## config.mk

```make
export PLATFORM = asap7
export DESIGN_NAME = key_debounce_scheduler
export DESIGN_NICKNAME = d
export VERILOG_FILES = /design/src/rtl/key_debounce_scheduler.sv
export SDC_FILE = /design/constraint.sdc
export NUM_CORES = 1
export LEC_CHECK = 0
export BUFFER_PORTS_ARGS = -buffer_cell BUFx2_ASAP7_75t_R
export CORE_MARGIN = 1
export CORE_UTILIZATION = 45
export CORNER = TC
export DETAILED_ROUTE_END_ITERATION = 16
export PLACE_DENSITY = 0.67
export SLEW_MARGIN = 10
export SYNTH_ARGS = -nofsm -noshare
export SYNTH_HDL_FRONTEND = slang
export SYNTH_SLANG_ARGS = --single-unit
```

## constraint.sdc

```tcl
# times in ps, capacitances in fF
create_clock -name CLK -period 294 [get_ports CLK]
set_input_delay 73.5 -clock CLK [delete_from_list [all_inputs] [get_ports CLK]]
set_output_delay 73.5 -clock CLK [all_outputs]
set_load 5 [all_outputs]
```

## src/rtl/key_debounce_scheduler.sv

```systemverilog
`default_nettype none
// ============================================================================
// key_debounce_scheduler: N-key debouncer sharing one ms timer via round-robin
// Revision: 1.0
// ============================================================================
module key_debounce_scheduler #(
    parameter int          N_KEYS      = 4,
    parameter logic [15:0] T1MS        = 16'd49_999,
    parameter logic [4:0]  DEBOUNCE_MS = 5'd20
) (
    input  logic              CLK,
    input  logic              RST,
    input  logic [N_KEYS-1:0] Key_In,
    output logic [N_KEYS-1:0] Key_Level,
    output logic [N_KEYS-1:0] Press_Pulse,
    output logic [N_KEYS-1:0] Release_Pulse,
    output logic              Busy,
    output logic [1:0]        Grant_Id
);

    typedef enum logic [1:0] {
        S_IDLE   = 2'd0,
        S_WAIT   = 2'd1,
        S_SAMPLE = 2'd2
    } state_t;

    localparam logic [1:0] C_RR_RESET = 2'(N_KEYS - 1);

    state_t              state_q, state_d;
    logic [N_KEYS-1:0]   meta_q;
    logic [N_KEYS-1:0]   syn_q;
    logic [N_KEYS-1:0]   syn_prev_q;
    logic [N_KEYS-1:0]   level_q, level_d;
    logic [N_KEYS-1:0]   press_q, press_d;
    logic [N_KEYS-1:0]   release_q, release_d;
    logic [1:0]          grant_q, grant_d;
    logic [1:0]          rr_q, rr_d;
    logic [15:0]         presc_q, presc_d;
    logic [4:0]          ms_q, ms_d;

    logic [N_KEYS-1:0]   req;
    logic                pick_found;
    logic [1:0]          pick_idx;
    logic [1:0]          cand;

    always_ff @(posedge CLK or posedge RST) begin
        if (RST) begin
            meta_q     <= '1;
            syn_q      <= '1;
            syn_prev_q <= '1;
        end else begin
            meta_q     <= Key_In;
            syn_q      <= meta_q;
            syn_prev_q <= syn_q;
        end
    end

    // Level-based requests: a pending change stays visible until serviced.
    assign req = syn_q ^ level_q;

    always_comb begin
        pick_found = 1'b0;
        pick_idx   = 2'd0;
        cand       = 2'd0;
        for (int i = 1; i <= N_KEYS; i++) begin
            cand = 2'((int'(rr_q) + i) % N_KEYS);
            if (!pick_found && req[cand]) begin
                pick_found = 1'b1;
                pick_idx   = cand;
            end
        end
    end

    always_ff @(posedge CLK or posedge RST) begin
        if (RST) begin
            state_q   <= S_IDLE;
            level_q   <= '1;
            press_q   <= '0;
            release_q <= '0;
            grant_q   <= 2'd0;
            rr_q      <= C_RR_RESET;
            presc_q   <= 16'd0;
            ms_q      <= 5'd0;
        end else begin
            state_q   <= state_d;
            level_q   <= level_d;
            press_q   <= press_d;
            release_q <= release_d;
            grant_q   <= grant_d;
            rr_q      <= rr_d;
            presc_q   <= presc_d;
            ms_q      <= ms_d;
        end
    end

    always_comb begin
        state_d   = state_q;
        level_d   = level_q;
        press_d   = '0;
        release_d = '0;
        grant_d   = grant_q;
        rr_d      = rr_q;
        presc_d   = presc_q;
        ms_d      = ms_q;
        case (state_q)
            S_IDLE: begin
                if (pick_found) begin
                    grant_d = pick_idx;
                    presc_d = 16'd0;
                    ms_d    = 5'd0;
                    state_d = S_WAIT;
                end
            end
            S_WAIT: begin
                // Any movement of the granted key restarts the stability window.
                if (syn_q[grant_q] != syn_prev_q[grant_q]) begin
                    presc_d = 16'd0;
                    ms_d    = 5'd0;
                end else if (presc_q == T1MS) begin
                    presc_d = 16'd0;
                    ms_d    = ms_q + 5'd1;
                    if ((ms_q + 5'd1) == DEBOUNCE_MS) begin
                        state_d = S_SAMPLE;
                    end
                end else begin
                    presc_d = presc_q + 16'd1;
                end
            end
            S_SAMPLE: begin
                if (syn_q[grant_q] != level_q[grant_q]) begin
                    level_d[grant_q] = syn_q[grant_q];
                    if (syn_q[grant_q]) begin
                        release_d[grant_q] = 1'b1;
                    end else begin
                        press_d[grant_q] = 1'b1;
                    end
                end
                rr_d    = grant_q;
                state_d = S_IDLE;
            end
            default: begin
                state_d = S_IDLE;
            end
        endcase
    end

    assign Key_Level     = level_q;
    assign Press_Pulse   = press_q;
    assign Release_Pulse = release_q;
    assign Busy          = (state_q != S_IDLE);
    assign Grant_Id      = grant_q;

endmodule
`default_nettype wire
```

==> metrics.txt <==
worst-path fanout max=6; violated checks=negative setup slack; fin worst setup slack=-16.3 ps; Ant. Diodes=0; M3 wire length=about 340 um; cells along the critical path=XNOR2x1 > AND5x1 > OR4x2 > OR3x1 > XOR2x2 > AND2x2; Slew HR=71.8%; CP Class=flip-flop to flip-flop; biggest cell delay along the critical path=a little under 90 ps; Clk Latency, worst-skew pair=60 ps; CP Depth=6; status=finished with violations; number of port buffers=20; sequential fraction of the synthesis area=48.0%; critical path's top delay family=simple AND/OR/NAND/NOR gates; first-pass GRT wire length=1170 um; layout cell share with drive strength beyond 1=36.5%; clock sink total=51; Achievable Freq=between 3000 and 4000 MHz; vias per cell=approximately 6.1; fin nets=397; M2 WL=302 um; commonest cells after routing, fill and taps aside=DFFASRHQNx1 (51), TIEHIx1 (51), BUFx3 (40), INVx1 (33), BUFx2 (25); Reg2Reg Launch Point=syn_q[1]$_DFF_PP1_; die area=~130 sq um; CTS tree=done; Placer Congestion=0.545; max-slew violations=0; Tot GR Track Use=6.69%; crit path to=presc_q[9]$_DFFE_PP0P_; Final min period=around 310 ps; P&R area growth vs syn=26.8%; hpwl dp=548 um; CP arrival=between 300 and 400 ps; asr flop ratio synth=100%; leak pwr=39.9 nW; CP Data Required Time=~340 ps; RSZ-0062 raised after global routing=yes; RR Endpoint=presc_q[9]$_DFFE_PP0P_; drt pass-1 iters=4; worst vdd ir=3.04 mV; number of remaining DRC errors=0; Cell Area, Synth=40.3 sq um; R2R depth=6; cell count after synthesis=274; total power=between 0.3 and 0.4 mW; vias=2794; Ys Warns=1; final hold vios=0; Avg WL per Cell=1.55 um; Worst Tran Pin Value=between 90 and 100 ps; clock slew at reported path FFs=51 ps; core area=86.3 sq um; Critical path buffers and inverters=0; Rows=34; Setup TNS=-192 ps; H-tree depth=2; Setup Viol. Count Final=19; total CTS buffers=5; vias in the first global route=2474; Worst setup SP type=flip-flop; CP max-delay cell=DFFASRHQNx1; Yosys cell types=35; final wirelength=slightly above 700 um; Die Wd=11.5 um; Root Driver=BUFx2; Synth Flop Type=DFFASRHQNx1; register bit count reported by yosys=51; Die H=11.5 um; Power Density=6640 nW/um^2; fin crit share=106%; Initial Util=46.7%; First DRT Iteration DRCs=109; Max-cap violations=0; num ports=21; R2R Setup Slk=-16 ps; Avg Synthesized Cell Area=around 0.15 sq um; antenna-violating nets left=0; CP startpoint=syn_q[1]$_DFF_PP1_; class of the worst hold path=input pin to flip-flop; grt total ovfl=0; largest net degree at the start of global routing=20; clk_skew=between 7 and 8 ps; wire length on M4=50 um; CP endpoint kind=flip-flop; Clock Path Buffers=2
## timing repair
| action | CTS | global route |
|---|---|---|
| endpoints found under the hold margin | 0 | 4 |
| hold buffers | 0 | 4 |
| setup buffers | 4 | 3 |
| endpoints found under the setup margin | 24 | 34 |
| gates cloned | 1 | 0 |
| pin swaps | 12 | 7 |
| resized for setup | 8 | 15 |
## cell usage after synthesis, types with 6 or more instances
cell type / count / area, sq um
NAND2x1: 18 / 1.57
OA21x2: 6 / 0.612
OR2x2: 6 / 0.525
OR3x1: 15 / 1.31
AND2x2: 22 / 1.92
AND4x1: 10 / 1.02
XOR2x2: 9 / 1.44
BUFx2: 6 / 0.437
INVx1: 36 / 1.57
AO21x1: 11 / 0.962
NOR2x1: 16 / 1.40
AND3x1: 17 / 1.49
OAI21x1: 6 / 0.700
DFFASRHQNx1: 51 / 19.3
## final cells by class
class | count | area (sq um)
clock buffers | 6 | 0.569
clock inverters | 2 | 0.233
fillers | 463 | 35.2
inverters | 37 | 1.71
multi-input cells | 174 | 18.5
flip-flops and latches | 51 | 19.3
well taps | 68 | 1.98
tie cells | 51 | 2.23
repair buffers | 71 | 6.53
## where the power goes
group	internal (mW)	switching (mW)
clock network	0.0369	0.0719
logic	0.0447	0.0474
registers	0.134	0.00388
## per-layer routing
layer / share of wire (%) / vias to the layer above / track usage [%]
M4: 7.0 / 17 / 1.65
M6: 0 / 0 / 0
M5: 2.1 / 0 / 1.71
M7: 0 / - / 0
M1: - / 1092 / -
M3: 48 / 125 / 12.6
M2: 42 / 1560 / 16.9
## metrics by stage
stage	setup slack [ps]	std cells	util, %	hold WS, ps	instance area (sq um)
2_1_floorplan	-25.0	324	-	46.6	42.5
3_3_place_gp	-8.48	441	56.3	46.9	48.6
3_5_place_dp	-12.9	441	56.3	47.8	48.6
4_1_cts	-18.5	453	58.1	1.03	50.1
5_1_grt	-24.8	460	59.2	14.9	51.1
6_report	-16.3	460	59.2	20.9	51.1
## cell families after synthesis
family / Yosys count / share of synthesized area [%]
compound gates: 40 / 11.4
other cells: 1 / 0.109
simple gates: 119 / 27.4
xor+xnor: 15 / 6.08
flops: 51 / 48.0
buf+inv: 48 / 6.99
## sequential cells by signal, indices dropped and copies added, names as in the netlist
name / cells
presc_q: 16
ms_q: 5
Key_Level: 4
Press_Pulse: 4
Release_Pulse: 4
meta_q: 4
syn_prev_q: 4
syn_q: 4
Grant_Id: 2
rr_q: 2
state_q: 2
## how the worst min path moves through the flow
stage / startpoint / to / slack (ps) / cells after the start
2_1_floorplan: meta_q[0]$_DFF_PP1_ / syn_q[0]$_DFF_PP1_ / 47 / 1
3_3_place_gp: meta_q[0]$_DFF_PP1_ / syn_q[0]$_DFF_PP1_ / 47 / 1
3_5_place_dp: meta_q[1]$_DFF_PP1_ / syn_q[1]$_DFF_PP1_ / 48 / 1
4_1_cts: Key_In[1] / meta_q[1]$_DFF_PP1_ / 1 / 1
5_1_grt: Key_In[1] / meta_q[1]$_DFF_PP1_ / 15 / 2
6_report: Key_In[1] / meta_q[1]$_DFF_PP1_ / 21 / 2
## worst register-to-register path: cells and delay by family (launching register included)
kind,cells,stage delay (ps)
xor gates and xnor gates,2,67
DFF,1,87
and+or+nand+nor,4,142
Power figures use the tool's default switching activity.
